File: src/rtl/pdu_par_pkg.sv
// Shared constants, FSM state type and default map helper for the patch decoding unit.
package pdu_par_pkg;

    localparam logic [1:0]  PP_I           = 2'b00;
    // Truncated to OPCODE_BW at the point of use; all ones at any width.
    localparam logic [31:0] INVALID_OPCODE = '1;

    typedef enum logic [1:0] {IDLE, DECODE, HOLD} pdu_state_t;

    // Default placement: LQ i owns patches 2i and 2i+1.
    function automatic int unsigned default_pch(input int unsigned lq, input bit hi);
        return 2 * lq + (hi ? 1 : 0);
    endfunction

endpackage

File: src/rtl/pdu_par_if.sv
// Instruction, map-write and result ports of the patch decoding unit.
interface pdu_par_if #(
    parameter int NUM_LQ     = 8,
    parameter int NUM_PCH    = 16,
    parameter int OPCODE_BW  = 4,
    parameter int LQADDR_BW  = 3,
    parameter int PCHADDR_BW = 4
);
    logic                            in_valid;
    logic                            in_ready;
    logic [OPCODE_BW-1:0]            in_opcode;
    logic [NUM_LQ-1:0]               in_lqlist;
    logic [2*NUM_LQ-1:0]             in_lpplist;
    logic [NUM_LQ*OPCODE_BW-1:0]     in_oplist;
    logic [NUM_LQ*LQADDR_BW-1:0]     in_mreglist;
    logic                            map_we;
    logic [LQADDR_BW-1:0]            map_lq;
    logic [PCHADDR_BW-1:0]           map_pch0;
    logic [PCHADDR_BW-1:0]           map_pch1;
    logic                            out_valid;
    logic                            out_ready;
    logic [OPCODE_BW-1:0]            out_opcode;
    logic [NUM_PCH-1:0]              out_pch_list;
    logic [2*NUM_PCH-1:0]            out_pchpp_list0, out_pchpp_list1;
    logic [NUM_PCH*OPCODE_BW-1:0]    out_pchop_list0, out_pchop_list1;
    logic [NUM_PCH*LQADDR_BW-1:0]    out_pchmreg_list0, out_pchmreg_list1;
    logic                            out_conflict;

    modport master (
        output in_valid, in_opcode, in_lqlist, in_lpplist, in_oplist, in_mreglist,
               map_we, map_lq, map_pch0, map_pch1, out_ready,
        input  in_ready, out_valid, out_opcode, out_pch_list, out_pchpp_list0, out_pchpp_list1,
               out_pchop_list0, out_pchop_list1, out_pchmreg_list0, out_pchmreg_list1, out_conflict
    );
    modport slave (
        input  in_valid, in_opcode, in_lqlist, in_lpplist, in_oplist, in_mreglist,
               map_we, map_lq, map_pch0, map_pch1, out_ready,
        output in_ready, out_valid, out_opcode, out_pch_list, out_pchpp_list0, out_pchpp_list1,
               out_pchop_list0, out_pchop_list1, out_pchmreg_list0, out_pchmreg_list1, out_conflict
    );
endinterface

File: src/rtl/pdu_par_maptbl.sv
// LQ-to-patch map: one write port, NRD combinational read ports; reads see pre-write contents.
module pdu_par_maptbl
    import pdu_par_pkg::*;
#(
    parameter int NUM_LQ     = 8,
    parameter int LQADDR_BW  = 3,
    parameter int PCHADDR_BW = 4,
    parameter int NRD        = 1
)(
    input  logic                              clk,
    input  logic                              rst_n,
    input  logic                              we,
    input  logic [LQADDR_BW-1:0]              wr_lq,
    input  logic [PCHADDR_BW-1:0]             wr_pch0,
    input  logic [PCHADDR_BW-1:0]             wr_pch1,
    input  logic [NRD-1:0][LQADDR_BW-1:0]     rd_lq,
    output logic [NRD-1:0][PCHADDR_BW-1:0]    rd_pch0,
    output logic [NRD-1:0][PCHADDR_BW-1:0]    rd_pch1
);
    logic [NUM_LQ-1:0][PCHADDR_BW-1:0] pch0_q, pch1_q;

    always_ff @(posedge clk or negedge rst_n) begin
        if (!rst_n) begin
            for (int i = 0; i < NUM_LQ; i++) begin
                pch0_q[i] <= PCHADDR_BW'(default_pch(i, 1'b0));
                pch1_q[i] <= PCHADDR_BW'(default_pch(i, 1'b1));
            end
        end else if (we) begin
            pch0_q[wr_lq] <= wr_pch0;
            pch1_q[wr_lq] <= wr_pch1;
        end
    end

    always_comb begin
        for (int r = 0; r < NRD; r++) begin
            rd_pch0[r] = pch0_q[rd_lq[r]];
            rd_pch1[r] = pch1_q[rd_lq[r]];
        end
    end

endmodule

File: src/rtl/pdu_par.sv
// Patch decoding unit: walks set LQ bits, maps each LQ to two patches, merges per-patch lanes.
module pdu_par
    import pdu_par_pkg::*;
#(
    parameter int NUM_LQ     = 8,
    parameter int NUM_PCH    = 16,
    parameter int OPCODE_BW  = 4,
    parameter int LQADDR_BW  = 3,
    parameter int PCHADDR_BW = 4,
    parameter int LQ_PER_CYC = 1
)(
    input  logic     clk,
    input  logic     rst_n,
    pdu_par_if.slave bus
);
    localparam logic [OPCODE_BW-1:0] OP_INV = OPCODE_BW'(INVALID_OPCODE);

    pdu_state_t state, state_nxt;
    logic accept, in_ready, out_valid;

    logic [NUM_LQ-1:0]                 rem, rem_nxt;
    logic [OPCODE_BW-1:0]              opc;
    logic [NUM_LQ-1:0][1:0]            lpp;
    logic [NUM_LQ-1:0][OPCODE_BW-1:0]  lop;
    logic [NUM_LQ-1:0][LQADDR_BW-1:0]  lmreg;

    logic [NUM_PCH-1:0]                pch, pch_nxt, prior;
    logic [NUM_PCH-1:0][1:0]           pp0, pp1, pp0_n, pp1_n;
    logic [NUM_PCH-1:0][OPCODE_BW-1:0] op0, op1, op0_n, op1_n;
    logic [NUM_PCH-1:0][LQADDR_BW-1:0] mr0, mr1, mr0_n, mr1_n;
    logic                              cfl, cfl_n;
    logic [PCHADDR_BW-1:0]             tgt;

    logic [LQ_PER_CYC-1:0]                 take_v;
    logic [LQ_PER_CYC-1:0][LQADDR_BW-1:0]  take_q;
    logic [LQ_PER_CYC-1:0][PCHADDR_BW-1:0] rpch0, rpch1;

    pdu_par_maptbl #(
        .NUM_LQ(NUM_LQ), .LQADDR_BW(LQADDR_BW), .PCHADDR_BW(PCHADDR_BW), .NRD(LQ_PER_CYC)
    ) u_map (
        .clk(clk), .rst_n(rst_n), .we(bus.map_we), .wr_lq(bus.map_lq),
        .wr_pch0(bus.map_pch0), .wr_pch1(bus.map_pch1),
        .rd_lq(take_q), .rd_pch0(rpch0), .rd_pch1(rpch1)
    );

    // Successive lowest-set-bit picks; slot k always holds a higher LQ than slot k-1.
    always_comb begin
        rem_nxt = rem;
        take_v  = '0;
        take_q  = '0;
        for (int k = 0; k < LQ_PER_CYC; k++) begin
            for (int i = NUM_LQ - 1; i >= 0; i--) begin
                if (rem_nxt[i]) begin
                    take_v[k] = 1'b1;
                    take_q[k] = LQADDR_BW'(i);
                end
            end
            if (take_v[k]) rem_nxt[take_q[k]] = 1'b0;
        end
    end

    // Later slots overwrite earlier ones, so the higher-indexed LQ wins a shared patch.
    always_comb begin
        pch_nxt = pch;
        pp0_n = pp0;  pp1_n = pp1;
        op0_n = op0;  op1_n = op1;
        mr0_n = mr0;  mr1_n = mr1;
        cfl_n = cfl;
        prior = '0;
        tgt   = '0;
        for (int k = 0; k < LQ_PER_CYC; k++) begin
            prior = pch_nxt;
            for (int h = 0; h < 2; h++) begin
                tgt = (h == 0) ? rpch0[k] : rpch1[k];
                if (state == DECODE && take_v[k]) begin
                    if (prior[tgt]) cfl_n = 1'b1;
                    pch_nxt[tgt] = 1'b1;
                    if (!take_q[k][0]) begin
                        pp0_n[tgt] = lpp[take_q[k]];
                        op0_n[tgt] = lop[take_q[k]];
                        mr0_n[tgt] = lmreg[take_q[k]];
                        pp1_n[tgt] = PP_I;
                        op1_n[tgt] = OP_INV;
                        mr1_n[tgt] = '0;
                    end else begin
                        pp1_n[tgt] = lpp[take_q[k]];
                        op1_n[tgt] = lop[take_q[k]];
                        mr1_n[tgt] = lmreg[take_q[k]];
                        pp0_n[tgt] = PP_I;
                        op0_n[tgt] = OP_INV;
                        mr0_n[tgt] = '0;
                    end
                end
            end
        end
    end

    always_comb begin
        state_nxt = state;
        in_ready  = 1'b0;
        out_valid = 1'b0;
        case (state)
            IDLE:   in_ready = 1'b1;
            DECODE: if (rem_nxt == '0) state_nxt = HOLD;
            HOLD: begin
                out_valid = 1'b1;
                in_ready  = bus.out_ready;
                if (bus.out_ready) state_nxt = IDLE;
            end
            default: state_nxt = IDLE;
        endcase
        accept = bus.in_valid & in_ready;
        if (accept) state_nxt = (bus.in_lqlist != '0) ? DECODE : HOLD;
    end

    always_ff @(posedge clk or negedge rst_n) begin
        if (!rst_n) begin
            state <= IDLE;
            rem   <= '0;
            opc   <= OP_INV;
            lpp   <= '0;
            lop   <= '0;
            lmreg <= '0;
            pch   <= '0;
            pp0   <= {NUM_PCH{PP_I}};
            pp1   <= {NUM_PCH{PP_I}};
            op0   <= {NUM_PCH{OP_INV}};
            op1   <= {NUM_PCH{OP_INV}};
            mr0   <= '0;
            mr1   <= '0;
            cfl   <= 1'b0;
        end else begin
            state <= state_nxt;
            if (accept) begin
                opc   <= bus.in_opcode;
                rem   <= bus.in_lqlist;
                lpp   <= bus.in_lpplist;
                lop   <= bus.in_oplist;
                lmreg <= bus.in_mreglist;
                pch   <= '0;
                pp0   <= {NUM_PCH{PP_I}};
                pp1   <= {NUM_PCH{PP_I}};
                op0   <= {NUM_PCH{OP_INV}};
                op1   <= {NUM_PCH{OP_INV}};
                mr0   <= '0;
                mr1   <= '0;
                cfl   <= 1'b0;
            end else if (state == DECODE) begin
                rem <= rem_nxt;
                pch <= pch_nxt;
                pp0 <= pp0_n;
                pp1 <= pp1_n;
                op0 <= op0_n;
                op1 <= op1_n;
                mr0 <= mr0_n;
                mr1 <= mr1_n;
                cfl <= cfl_n;
            end
        end
    end

    assign bus.in_ready          = in_ready;
    assign bus.out_valid         = out_valid;
    assign bus.out_opcode        = opc;
    assign bus.out_pch_list      = pch;
    assign bus.out_pchpp_list0   = pp0;
    assign bus.out_pchpp_list1   = pp1;
    assign bus.out_pchop_list0   = op0;
    assign bus.out_pchop_list1   = op1;
    assign bus.out_pchmreg_list0 = mr0;
    assign bus.out_pchmreg_list1 = mr1;
    assign bus.out_conflict      = cfl;

endmodule

File: src/flat_wrapper.sv
// flat-port wrapper written by rule: the top's interface ports become plain ports
module pdu_par_flat import pdu_par_pkg::*;
#(
    parameter int NUM_LQ     = 8,
    parameter int NUM_PCH    = 16,
    parameter int OPCODE_BW  = 4,
    parameter int LQADDR_BW  = 3,
    parameter int PCHADDR_BW = 4,
    parameter int LQ_PER_CYC = 1
)
  (clk, rst_n, bus_in_valid, bus_in_opcode, bus_in_lqlist, bus_in_lpplist, bus_in_oplist, bus_in_mreglist, bus_map_we, bus_map_lq, bus_map_pch0, bus_map_pch1, bus_out_ready, bus_in_ready, bus_out_valid, bus_out_opcode, bus_out_pch_list, bus_out_pchpp_list0, bus_out_pchpp_list1, bus_out_pchop_list0, bus_out_pchop_list1, bus_out_pchmreg_list0, bus_out_pchmreg_list1, bus_out_conflict);
  pdu_par_if #(.NUM_LQ(NUM_LQ), .NUM_PCH(NUM_PCH), .OPCODE_BW(OPCODE_BW), .LQADDR_BW(LQADDR_BW), .PCHADDR_BW(PCHADDR_BW)) bus_i ();
  input  logic clk;
  input  logic rst_n;
  input wire logic [$bits(bus_i.in_valid)-1:0] bus_in_valid;
  input wire logic [$bits(bus_i.in_opcode)-1:0] bus_in_opcode;
  input wire logic [$bits(bus_i.in_lqlist)-1:0] bus_in_lqlist;
  input wire logic [$bits(bus_i.in_lpplist)-1:0] bus_in_lpplist;
  input wire logic [$bits(bus_i.in_oplist)-1:0] bus_in_oplist;
  input wire logic [$bits(bus_i.in_mreglist)-1:0] bus_in_mreglist;
  input wire logic [$bits(bus_i.map_we)-1:0] bus_map_we;
  input wire logic [$bits(bus_i.map_lq)-1:0] bus_map_lq;
  input wire logic [$bits(bus_i.map_pch0)-1:0] bus_map_pch0;
  input wire logic [$bits(bus_i.map_pch1)-1:0] bus_map_pch1;
  input wire logic [$bits(bus_i.out_ready)-1:0] bus_out_ready;
  output wire logic [$bits(bus_i.in_ready)-1:0] bus_in_ready;
  output wire logic [$bits(bus_i.out_valid)-1:0] bus_out_valid;
  output wire logic [$bits(bus_i.out_opcode)-1:0] bus_out_opcode;
  output wire logic [$bits(bus_i.out_pch_list)-1:0] bus_out_pch_list;
  output wire logic [$bits(bus_i.out_pchpp_list0)-1:0] bus_out_pchpp_list0;
  output wire logic [$bits(bus_i.out_pchpp_list1)-1:0] bus_out_pchpp_list1;
  output wire logic [$bits(bus_i.out_pchop_list0)-1:0] bus_out_pchop_list0;
  output wire logic [$bits(bus_i.out_pchop_list1)-1:0] bus_out_pchop_list1;
  output wire logic [$bits(bus_i.out_pchmreg_list0)-1:0] bus_out_pchmreg_list0;
  output wire logic [$bits(bus_i.out_pchmreg_list1)-1:0] bus_out_pchmreg_list1;
  output wire logic [$bits(bus_i.out_conflict)-1:0] bus_out_conflict;
  assign bus_i.in_valid = bus_in_valid;
  assign bus_i.in_opcode = bus_in_opcode;
  assign bus_i.in_lqlist = bus_in_lqlist;
  assign bus_i.in_lpplist = bus_in_lpplist;
  assign bus_i.in_oplist = bus_in_oplist;
  assign bus_i.in_mreglist = bus_in_mreglist;
  assign bus_i.map_we = bus_map_we;
  assign bus_i.map_lq = bus_map_lq;
  assign bus_i.map_pch0 = bus_map_pch0;
  assign bus_i.map_pch1 = bus_map_pch1;
  assign bus_i.out_ready = bus_out_ready;
  assign bus_in_ready = bus_i.in_ready;
  assign bus_out_valid = bus_i.out_valid;
  assign bus_out_opcode = bus_i.out_opcode;
  assign bus_out_pch_list = bus_i.out_pch_list;
  assign bus_out_pchpp_list0 = bus_i.out_pchpp_list0;
  assign bus_out_pchpp_list1 = bus_i.out_pchpp_list1;
  assign bus_out_pchop_list0 = bus_i.out_pchop_list0;
  assign bus_out_pchop_list1 = bus_i.out_pchop_list1;
  assign bus_out_pchmreg_list0 = bus_i.out_pchmreg_list0;
  assign bus_out_pchmreg_list1 = bus_i.out_pchmreg_list1;
  assign bus_out_conflict = bus_i.out_conflict;
  pdu_par #(.NUM_LQ(NUM_LQ), .NUM_PCH(NUM_PCH), .OPCODE_BW(OPCODE_BW), .LQADDR_BW(LQADDR_BW), .PCHADDR_BW(PCHADDR_BW), .LQ_PER_CYC(LQ_PER_CYC)) u_core (.clk(clk), .rst_n(rst_n), .bus(bus_i));
endmodule
File: config.mk
export PLATFORM = asap7
export DESIGN_NAME = pdu_par_flat
export DESIGN_NICKNAME = d
export VERILOG_FILES = /design/src/rtl/pdu_par_pkg.sv /design/src/rtl/pdu_par_if.sv /design/src/rtl/pdu_par_maptbl.sv /design/src/rtl/pdu_par.sv /design/src/flat_wrapper.sv
export SDC_FILE = /design/constraint.sdc
export NUM_CORES = 1
export LEC_CHECK = 0
export ABC_AREA = 1
export BUFFER_PORTS_ARGS = -buffer_cell BUFx2_ASAP7_75t_R
export CAP_MARGIN = 20
export CORE_ASPECT_RATIO = 2
export CORE_MARGIN = 2.5
export CORE_UTILIZATION = 50
export CORNER = TC
export DETAILED_ROUTE_END_ITERATION = 8
export HOLD_SLACK_MARGIN = 5.0
export PLACE_DENSITY_LB_ADDON = 0.3
export SYNTH_ARGS = -nofsm -noshare
export SYNTH_HDL_FRONTEND = slang
export SYNTH_SLANG_ARGS = --single-unit
File: constraint.sdc
# times in ps, capacitances in fF
create_clock -name clk -period 430 [get_ports clk]
set_input_delay 21.5 -clock clk [delete_from_list [all_inputs] [get_ports clk]]
set_output_delay 21.5 -clock clk [all_outputs]
set_load 1 [all_outputs]
## Yosys cells after proc, flatten, opt, wreduce, memory -nomap -nowiden

Cells that the tools add are included.

- Flip-flop bits (word level): 455
- Output and inout port bits: 311
- Word-level logic and storage cells: 305

- $lt $le $gt $ge: 8
- Eq/ne operators: 5
- Muxes and demuxes: 120
- Bitwise operators: 21
- Reduce and logical (&&, ||, !) cells: 10

Operators by type and width:

| cell | number |
|---|---|
| 64-bit two-way mux | 12 |
| 48-bit two-way mux | 12 |
| 32-bit two-way mux | 12 |
| 64-bit bitwise mux | 4 |
| 64-bit OR | 4 |
| 48-bit bitwise AND | 4 |
| 32-bit bitwise mux | 6 |
| 48-bit bitwise mux | 4 |
| 32-bit bitwise AND | 4 |
| 48-bit inverter | 2 |
| 16-bit two-way mux | 4 |
| 32-bit inverter | 2 |
| 4-bit binary-select mux with 3-bit select | 3 |
| 3-bit two-way mux | 11 |
| 4-bit demux with 4-bit select | 2 |
| 16-bit OR | 2 |
| 3-bit demux with 4-bit select | 2 |
| 4-bit two-way mux | 6 |
| 8-bit two-way mux | 3 |
| 1-bit two-way mux | 20 |
| 2-bit demux with 4-bit select | 2 |
| 2-bit two-way mux | 7 |
| 4-bit demux with 3-bit select | 1 |
| 4-bit by 5-bit < comparator with 1-bit output (second input constant) | 2 |
| 23 further kinds | 33 |

## Depth between registers and ports, before layout

Gate-level depths: netlist (run 1).

- Depth after elaboration: 23
- Mapped depth: 20

## Modules after synthesis

From an unflattened synthesis (run 1), not the netlist that was laid out.

- Cells, all modules: 2707
- Area total of the unflattened synthesis: 367.635 sq um

By module, submodules not included:

| module | instances | cells each | area an instance (sq um) | sequential area each (sq um) |
|---|---|---|---|---|
| pdu_par | 1 | 2300 | 313.018 | 148.220 |
| pdu_par_maptbl | 1 | 407 | 54.617 | 24.261 |

## Worst setup path after synthesis (run 1)

No wires, ideal clock.

- Path type: register to register
- From: reg u_core.rem[7]
- To: reg u_core.op1, in the netlist u_core.bus.out_pchop_list1[10]
- Library setup time: 28.2 ps
- Data arrival time: 456.8 ps
- Data required time: 401.8 ps
- Path slack: -55.0 ps
- Cell stages (with the launch flop): 17
- Buffers on the path: 2
- Clock period less this slack: 485.0 ps
- Cell sequence: DFFASRHQNx1 INVx1 NAND2x1 AOI21x1 OAI21x1 AOI21x1 BUFx4f BUFx4f NOR2x1 OAI21x1 AOI22x1 NAND2x1 NOR2x1 NAND2x1 NAND2x1 OA21x2 AOI22x1

- Word-level cells in the longest chain between the ends: 22
- Elaborated cells between the ends (all ways): 43
- Those cells by class: order compare (4); mux (34); bitwise (2); reduce/logical (3)

Ends and longest elaborated chain:

| what | line | text |
|---|---|---|
| start: declaration | pdu_par.sv:21 | `logic [NUM_LQ-1:0] rem, rem_nxt;` |
| start signal: assignment | pdu_par.sv:136 | `rem <= bus.in_lqlist;` |
| start signal: assignment | pdu_par.sv:149 | `rem <= rem_nxt;` |
| 3-bit two-way mux (8 in a row) | pdu_par.sv:53 | `if (rem_nxt[i]) begin` |
| 4-bit binary-select mux with 3-bit select | pdu_par_maptbl.sv:36 | `rd_pch0[r] = pch0_q[rd_lq[r]];` |
| 4-bit two-way mux (implied by the code) | pdu_par_maptbl.sv:36 |  |
| 4-bit by 5-bit < comparator with 1-bit output (implied by the code) or 4-bit by 1-bit greater-or-equal comparator with 1-bit output (tied branches) | pdu_par.sv:83, pdu_par.sv:87 |  |
| 1-bit logical AND (implied by the code) | pdu_par.sv:83, pdu_par.sv:87 |  |
| 4-bit two-way mux (implied by the code) | pdu_par.sv:83, pdu_par.sv:87 |  |
| 4-bit demux with 4-bit select | pdu_par.sv:83, pdu_par.sv:87 |  |
| 64-bit OR (no source line) or 64-bit bitwise mux (tied branches) | n/a |  |
| 64-bit two-way mux | pdu_par.sv:78 | `if (!take_q[k][0]) begin` |
| 64-bit two-way mux | pdu_par.sv:75 | `if (state == DECODE && take_v[k]) begin` |
| 64-bit OR (no source line) or 64-bit bitwise mux (tied branches) | n/a |  |
| 64-bit two-way mux | pdu_par.sv:78 |  |
| 64-bit two-way mux * | pdu_par.sv:75 |  |
| 64-bit two-way mux * | pdu_par.sv:148 | `end else if (state == DECODE) begin` |
| 64-bit two-way mux * | pdu_par.sv:134 | `if (accept) begin` |
| end signal: assignment | pdu_par.sv:128 | `op1 <= {NUM_PCH{OP_INV}};` |
| end signal: assignment | pdu_par.sv:144 | `op1 <= {NUM_PCH{OP_INV}};` |
| end signal: assignment | pdu_par.sv:154 | `op1 <= op1_n;` |
| end: declaration | pdu_par.sv:29 | `logic [NUM_PCH-1:0][OPCODE_BW-1:0] op0, op1, op0_n, op1_n;` |

Mark *: on every way between the ends. The rest lies on a longest branch, timed or not. The select of a mux whose other input is x is not followed.
A chain may end at the register's enable or synchronous reset.

## Worst setup path in the final report (run 1)

- From: reg u_core.rem[7]
- To: reg u_core.op1, in the netlist u_core.bus.out_pchop_list1[11]

Same word-level chain as after synthesis.

==> reports/qor.yml, run 1 <==
detailed_routing:
  wl_um: 12900
  routedWlPerCell_um: 2.78
  m2_length_um: 3630
  first_pass_iters: 4
  wl_m4_um: 1840
  route.detailed.drc: 0
  ant_nets: 0
  initialDrtViolationCount: 818
  wl_m3_um: 6640
  via_count: 32842
  via_per_inst: 7.09
outcome:
  outcome: "finished, violations left"
  violations: "setup timing"
critical_path:
  crit_arrival_ps: 571
  cp-end-kind: "flip-flop"
  worstPathMaxFanout: 6
  crit_type: "reg2reg"
  crit_required_ps: 508
  start_kind: "flip-flop"
layout:
  nets: 4429
  drive_gt1_frac: 0.389
  layout_common_cells: "841 x BUFx2, 455 x DFFASRHQNx1, 455 x TIEHIx1"
  fill_cells: 3688
  seqCellArea_um2: 172
  multi_input_comb_area_um2: 179
  final_common_cell: "BUFx2"
  syn_to_final_growth_pct: 35.9
  final_cells: 4630
  diodes: 0
floorplanning:
  row_count: 143
  initial_utilization: 0.505
  core_area_um2: 751
  die_height_um: 44.0
  die-area_um2: 1080
  pin_count: 411
  die_width_um: 24.5
sta:
  fin_crit_sh: 1.15
  fin_ws_ps: -62.5
  finalSetupViolCount: 305
  drv_slew: 0
  max_freq_ghz: 2.03
  max-slew-margin-rel: 0.117
  tightest_slew_ps: 283
  fin_crit_ps: 493
  skew_ps: 14.1
  rsz0062_at_grt: "yes"
  finalHoldViolCount: 0
clock_network:
  cts_made_buffers: 22
  clk_path_buf_depth: 3
  root_buffer: "BUFx8"
  tritoncts: "built"
  insertion_delay_ps: 103
  clock-sinks: 455
  h-tree-depth: 1
  path_clk_slew_ps: 24
power_and_ir_drop:
  ir_worst_vdd_mv: 8.88
  pwr_density_cell_nw_per_um2: 20600
  p_leak_nw: 431
  fin_total_pwr_w: 0.0106
logic_synthesis:
  postSynthAreaPerCell_um2: 0.137
  ys_seq_area_frac: 0.455
  synthCells: 2775
  ys.warnings.count: 1
  synth_seq_cells: 455
  synth.distinct_cells: 41
  syn_area_um2: 379
global_routing:
  grt_use_total: 0.139
  grt-ovfl-total: 0
  grt_max_degree: 131
  first_global_vias: 29426
  grt_pass1_wl_um: 18400
job:
  maxCapViolations: 0
placed_design:
  dp_hpwl_um: 9510
  place.gp.congestion: 0.664
  port_buffers: 410
  post-place-cells: 4093
hold_path:
  hp-class: "in2async"
-- critical path, stage by stage (launching register included) --
cell and delay, ps:
DFFASRHQNx1 67, BUFx3 29, AO21x1 27, AO21x2 32, BUFx6f 24, BUFx12f 21
AOI21x1 17, AOI21x1 17, NAND2x1 23, NAND2x2 22, BUFx6f 26, NOR2x2 14
BUFx6f 21, NAND2x2 12, NAND2x2 20, NAND2x2 15, BUFx6f 24, BUFx6f 20
NAND2x2 8, AO21x1 19
-- metal layers --
layer,share of wire,vias to the layer above,global-route usage
M4,0.14,356,0.0460
M1,-,11592,-
M6,0,2,0.0000576
M7,0.00054,-,0.000714
M5,0.059,2,0.0514
M3,0.52,2892,0.305
M2,0.28,17998,0.273
-- metrics by stage --
step	utilization	setup slack [ps]	TNS, ps	hold slack [ps]	instance area, µm²
5_1_grt	0.687	-76.6	-18428	5.06	515
3_3_place_gp	0.617	-49.6	-10317	29.5	463
4_1_cts	0.681	-51.6	-10572	5.35	511
2_1_floorplan	-	-48.6	-7771	-5.17	405
3_5_place_dp	0.617	-55.4	-11845	28.7	463
6_report	0.687	-62.5	-14036	3.55	515
-- area by class of cell --
type,count,share of cell area
timing repair buffer,1243,0.206
multi-input combinational,1699,0.346
timing repair inverter,3,0.000453
tie,455,0.0386
sequential,455,0.335
tap,286,0.0162
clock buffer,31,0.0157
inverter,450,0.0397
clock inverter,8,0.00212
-- worst paths after layout --
check                                                                from                                          to  slack [ps]  depth (start not counted)
worst max-delay path                            u_core.rem[7]$_DFFE_PN0P_  u_core.bus.out_pchop_list1[11]$_DFFE_PN1P_         -63                         19
worst min-delay path                                                rst_n     u_core.bus.out_pch_list[14]$_DFFE_PN0P_           4                          5
worst max register to register                  u_core.rem[7]$_DFFE_PN0P_  u_core.bus.out_pchop_list1[11]$_DFFE_PN1P_         -63                         19
worst min register to register  u_core.bus.out_pchop_list0[5]$_DFFE_PN1P_   u_core.bus.out_pchop_list0[5]$_DFFE_PN1P_          58                          1
max in group asynchronous                                           rst_n        u_core.bus.out_opcode[0]$_DFFE_PN1P_         211                          7
min in group clk                                         bus_in_lqlist[2]                   u_core.rem[2]$_DFFE_PN0P_          12                          6
-- cell usage after synthesis (all sizes together) --
cell	number	share of area
AND2	135	0.031
AND3	62	0.015
AND4	2	0.00054
AND5	1	0.00031
AO21	287	0.066
AO22	79	0.027
AO221	2	0.00077
AO32	16	0.0049
AOI21	135	0.042
AOI211	7	0.0032
AOI22	108	0.042
AOI221	1	0.00054
BUF	171	0.038
DFFASRHQN	455	0.45
INV	450	0.053
NAND2	237	0.059
NAND3	19	0.0080
NOR2	353	0.084
NOR3	1	0.00042
OA21	87	0.023
OA22	4	0.0015
OAI21	86	0.026
OAI22	9	0.0035
OR2	2	0.00046
OR3	63	0.015
OR4	2	0.00054
TIEHI	1	0.00012
-- cell families after synthesis --
family | after synthesis | synth area share
and+or+nand+nor | 877 | 0.214
buffers and inverters | 621 | 0.0906
AOI/OAI and AO/OA | 821 | 0.241
DFF | 455 | 0.455
other | 1 | 0.000115
-- timing repair --
| action | in CTS | in global routing |
|---|---|---|
| setup buffers | 38 | 20 |
| pin swaps | 30 | 29 |
| hold buffers | 429 | 0 |
| hold endpoints to repair | 350 | 0 |
| setup endpoints to repair | 305 | 305 |
| cloned | 8 | 3 |
-- where the power goes --
group | switching, W | leakage [nW] | internal [W]
Combinational | 0.00442 | 341 | 0.00332
Sequential | 0.000261 | 76.8 | 0.00174
Clock | 0.000450 | 13.6 | 0.000405
Total | 0.00514 | 431 | 0.00547
-- registers in the layout (all words and copies together), names as in the netlist --
name	cells
u_core.bus.out_pchmreg_list1	48
u_core.bus.out_pch_list	16
u_core.bus.out_opcode	4
u_core.bus.out_pchmreg_list0	48
u_core.state	2
u_core.bus.out_pchop_list1	64
u_core.rem	8
u_core.bus.out_conflict	1
u_core.u_map.pch1_q	32
u_core.bus.out_pchpp_list0	32
u_core.bus.out_pchpp_list1	32
u_core.bus.out_pchop_list0	64
u_core.lpp	16
u_core.lop	32
u_core.lmreg	24
u_core.u_map.pch0_q	32
No activity file was read; power rests on OpenSTA's default activity.
==> run 2, diff against run 1 <==
--- a/config.mk
+++ b/config.mk
@@ -8,12 +8,13 @@
 export ABC_AREA = 1
 export BUFFER_PORTS_ARGS = -buffer_cell BUFx2_ASAP7_75t_R
 export CAP_MARGIN = 20
-export CORE_ASPECT_RATIO = 2
+export CORE_ASPECT_RATIO = 0.7
 export CORE_MARGIN = 2.5
 export CORE_UTILIZATION = 50
 export CORNER = TC
+export CTS_CLUSTER_DIAMETER = 20
 export DETAILED_ROUTE_END_ITERATION = 8
-export HOLD_SLACK_MARGIN = 5.0
+export HOLD_SLACK_MARGIN = 6.0
 export PLACE_DENSITY_LB_ADDON = 0.3
 export SYNTH_ARGS = -nofsm -noshare
 export SYNTH_HDL_FRONTEND = slang
==> reports/qor.yml, run 2 (same netlist as run 1, synthesis figures left out) <==
clock_network:
  tritoncts: "built"
  path_clk_slew_ps: 18  # -6 ps
  h-tree-depth: 1  # unchanged
  root_buffer: "BUFx8"
  cts_made_buffers: 25  # +14%
  insertion_delay_ps: 103  # about the same
  clk_path_buf_depth: 3  # unchanged
  clock-sinks: 455  # unchanged
power_and_ir_drop:
  clkPwrFrac: 0.080  # about the same
  power.switching_w: 0.00532  # +3.6%
  ir_worst_vdd_mv: 11.3  # +27%
  p_leak_nw: 455  # +5.6%
  p_sw_frac: 0.479  # -0.00589
  pwr_density_cell_nw_per_um2: 21200  # +3.1%
  pwr-share-seq: 0.181  # -0.007
  pwr-share-comb: 0.739  # +0.008
  internal_power_w: 0.00580  # +6.1%
detailed_routing:
  via_per_inst: 7.30  # +2.9%
  m2_length_um: 3880  # +6.8%
  ant_nets: 0  # unchanged
  first_pass_iters: 7  # +3
  routedWlPerCell_um: 2.79  # +0.40%
  route.detailed.drc: 0  # unchanged
  initialDrtViolationCount: 893  # +9.2%
  via_count: 33628  # +2.4%
  wl_m3_um: 6010  # -9.5%
  wl_m4_um: 2470  # +34%
  wl_um: 12900  # -0.14%
critical_path:
  crit_required_ps: 507  # about the same
  cp-startpoint: "u_core.rem[6]$_DFFE_PN0P_"
  worstPathMaxFanout: 7  # +1
  cp_slowest_cell: "DFFASRHQNx1"
  cpPeakStageDelay_ps: 71  # +4 ps
  crit_family: "simple AND/OR/NAND/NOR gates"
  path_common_cell: "BUFx6f"
  crit_type: "reg2reg"
  start_kind: "flip-flop"
  cp-end-kind: "flip-flop"
  path_cells: "BUFx3 > AO21x1 > AO21x2 > BUFx6f > INVx8 > BUFx6f > AOI21x1 > INVx1 > NAND2x1 > NAND2x2 > BUFx6f > NAND2x2 > OR3x2 > NAND2x2 > BUFx6f > AND2x2 > OR3x1"
  r2r-start: "u_core.rem[6]$_DFFE_PN0P_"
  crit_buf_inv: 7  # unchanged
  crit_arrival_ps: 573  # +3 ps
floorplanning:
  pin_count: 411  # unchanged
  row_count: 84  # -41%
  die-area_um2: 1060  # -1.1%
  die_height_um: 28.0  # -36%
  die_width_um: 37.9  # +55%
  core_area_um2: 746  # -0.63%
  initial_utilization: 0.509  # +0.00320
sta:
  finalHoldViolCount: 0  # unchanged
  rsz0062_at_grt: "yes"
  holdWs_ps: 4.50  # +0.948 ps
  fin_ws_ps: -66.6  # -4.10 ps
  max-slew-margin-rel: 0.287  # +0.170
  fin_crit_ps: 497  # +4.10 ps
  fin_crit_sh: 1.15  # +0.00953
  max_freq_ghz: 2.01  # -0.83%
  finalSetupViolCount: 305  # unchanged
  skew_ps: 12.7  # -1.47 ps
  drv_slew: 0  # unchanged
  tightest_slew_ps: 228  # -54.4 ps
layout:
  final_common_cell: "BUFx2"
  utilization: 0.703  # +0.0163
  fill_cells: 3608  # -2.2%
  nets: 4479  # +1.1%
  drive_gt1_frac: 0.416  # +0.0263
  syn_to_final_growth_pct: 38.2
  diodes: 0  # unchanged
  multi_input_comb_area_um2: 182  # +2.0%
  layout_common_cells: "833 x BUFx2, 455 x DFFASRHQNx1, 455 x TIEHIx1"
  seqCellArea_um2: 172  # unchanged
outcome:
  violations: "setup timing"
  outcome: "finished, violations left"
placed_design:
  port_buffers: 410  # unchanged
  dp_hpwl_um: 9040  # -5.0%
  place.gp.congestion: 0.604  # -9.0%
global_routing:
  first_global_vias: 28696  # -2.5%
  grt-ovfl-total: 0  # unchanged
  grt_use_total: 0.137  # -0.00205
  grt_pass1_wl_um: 18100  # -1.7%
  grt_max_degree: 83  # -37%
job:
  maxCapViolations: 0  # unchanged
hold_path:
  hp-class: "in2async"
## run 2: power groups by stage
stage / clock network, W / registers, W / logic [W]
2_1_floorplan: 0 / 0.00199 / 0.00468
3_3_place_gp: 0 / 0.00202 / 0.00678
3_5_place_dp: 0 / 0.00203 / 0.00681
4_1_cts: 0.000887 / 0.00200 / 0.00741
5_1_grt: 0.000924 / 0.00203 / 0.00846
6_report: 0.000893 / 0.00201 / 0.00822
## run 2: layout make-up
cell class                      instances  share of cell area
Multi-Input combinational cell       1700               0.347
Sequential cell                       455               0.329
Timing Repair Buffer                 1290               0.216
Inverter                              450              0.0398
Tie cell                              455              0.0380
Clock buffer                           33              0.0167
Tap cell                              211              0.0117
Clock inverter                          9             0.00153
Timing Repair inverter                  2            0.000500
## run 2: metrics by stage
| step | std cells | setup TNS (ps) | cell area (µm²) | setup WS (ps) | total power (W) |
|---|---|---|---|---|---|
| 6_report | 4605 | -14478 | 524 | -66.6 | 0.0111 |
| 5_1_grt | 4605 | -17574 | 524 | -73.8 | 0.0114 |
| 4_1_cts | 4526 | -10021 | 508 | -47.7 | 0.0103 |
| 3_5_place_dp | 4019 | -10347 | 460 | -54.6 | 0.00884 |
| 3_3_place_gp | 4019 | -9132 | 460 | -50.5 | 0.00880 |
| 2_1_floorplan | 3229 | -7771 | 405 | -48.6 | 0.00667 |
## run 2: tightest hold or removal path, cell delays in order
cell and delay (ps):
BUFx2 13, BUFx2 16, BUFx2 16, BUFx8 25, BUFx6f 36
## run 2: final timing paths
kind | cells past startpoint | slack [ps] | end
max | 17 | -67 | u_core.bus.out_pchop_list1[2]$_DFFE_PN1P_
min | 5 | 4 | u_core.bus.out_pchpp_list1[24]$_DFFE_PN0P_
max reg2reg | 17 | -67 | u_core.bus.out_pchop_list1[2]$_DFFE_PN1P_
min reg2reg | 1 | 58 | u_core.bus.out_pchop_list0[21]$_DFFE_PN1P_
max in group asynchronous | 6 | 248 | u_core.u_map.pch1_q[29]$_DFFE_PN1P_
min in group clk | 6 | 12 | u_core.lmreg[4]$_DFFE_PN0P_
## run 2: repair_timing
item | in CTS | in global routing
pin swaps | 32 | 118
endpoints found under the setup margin | 305 | 305
gates cloned | 8 | 11
hold buffers | 421 | 0
hold endpoints to repair | 338 | 0
setup buffers | 37 | 79
## run 2: per-layer routing
metal  vias up  track usage  share of wire
M5           8       0.0290          0.039
M3        3376        0.266           0.47
M4         412       0.0711           0.19
M7           -            0              0
M1       11690            -              -
M2       18142        0.307           0.30
M6           0            0        0.00047
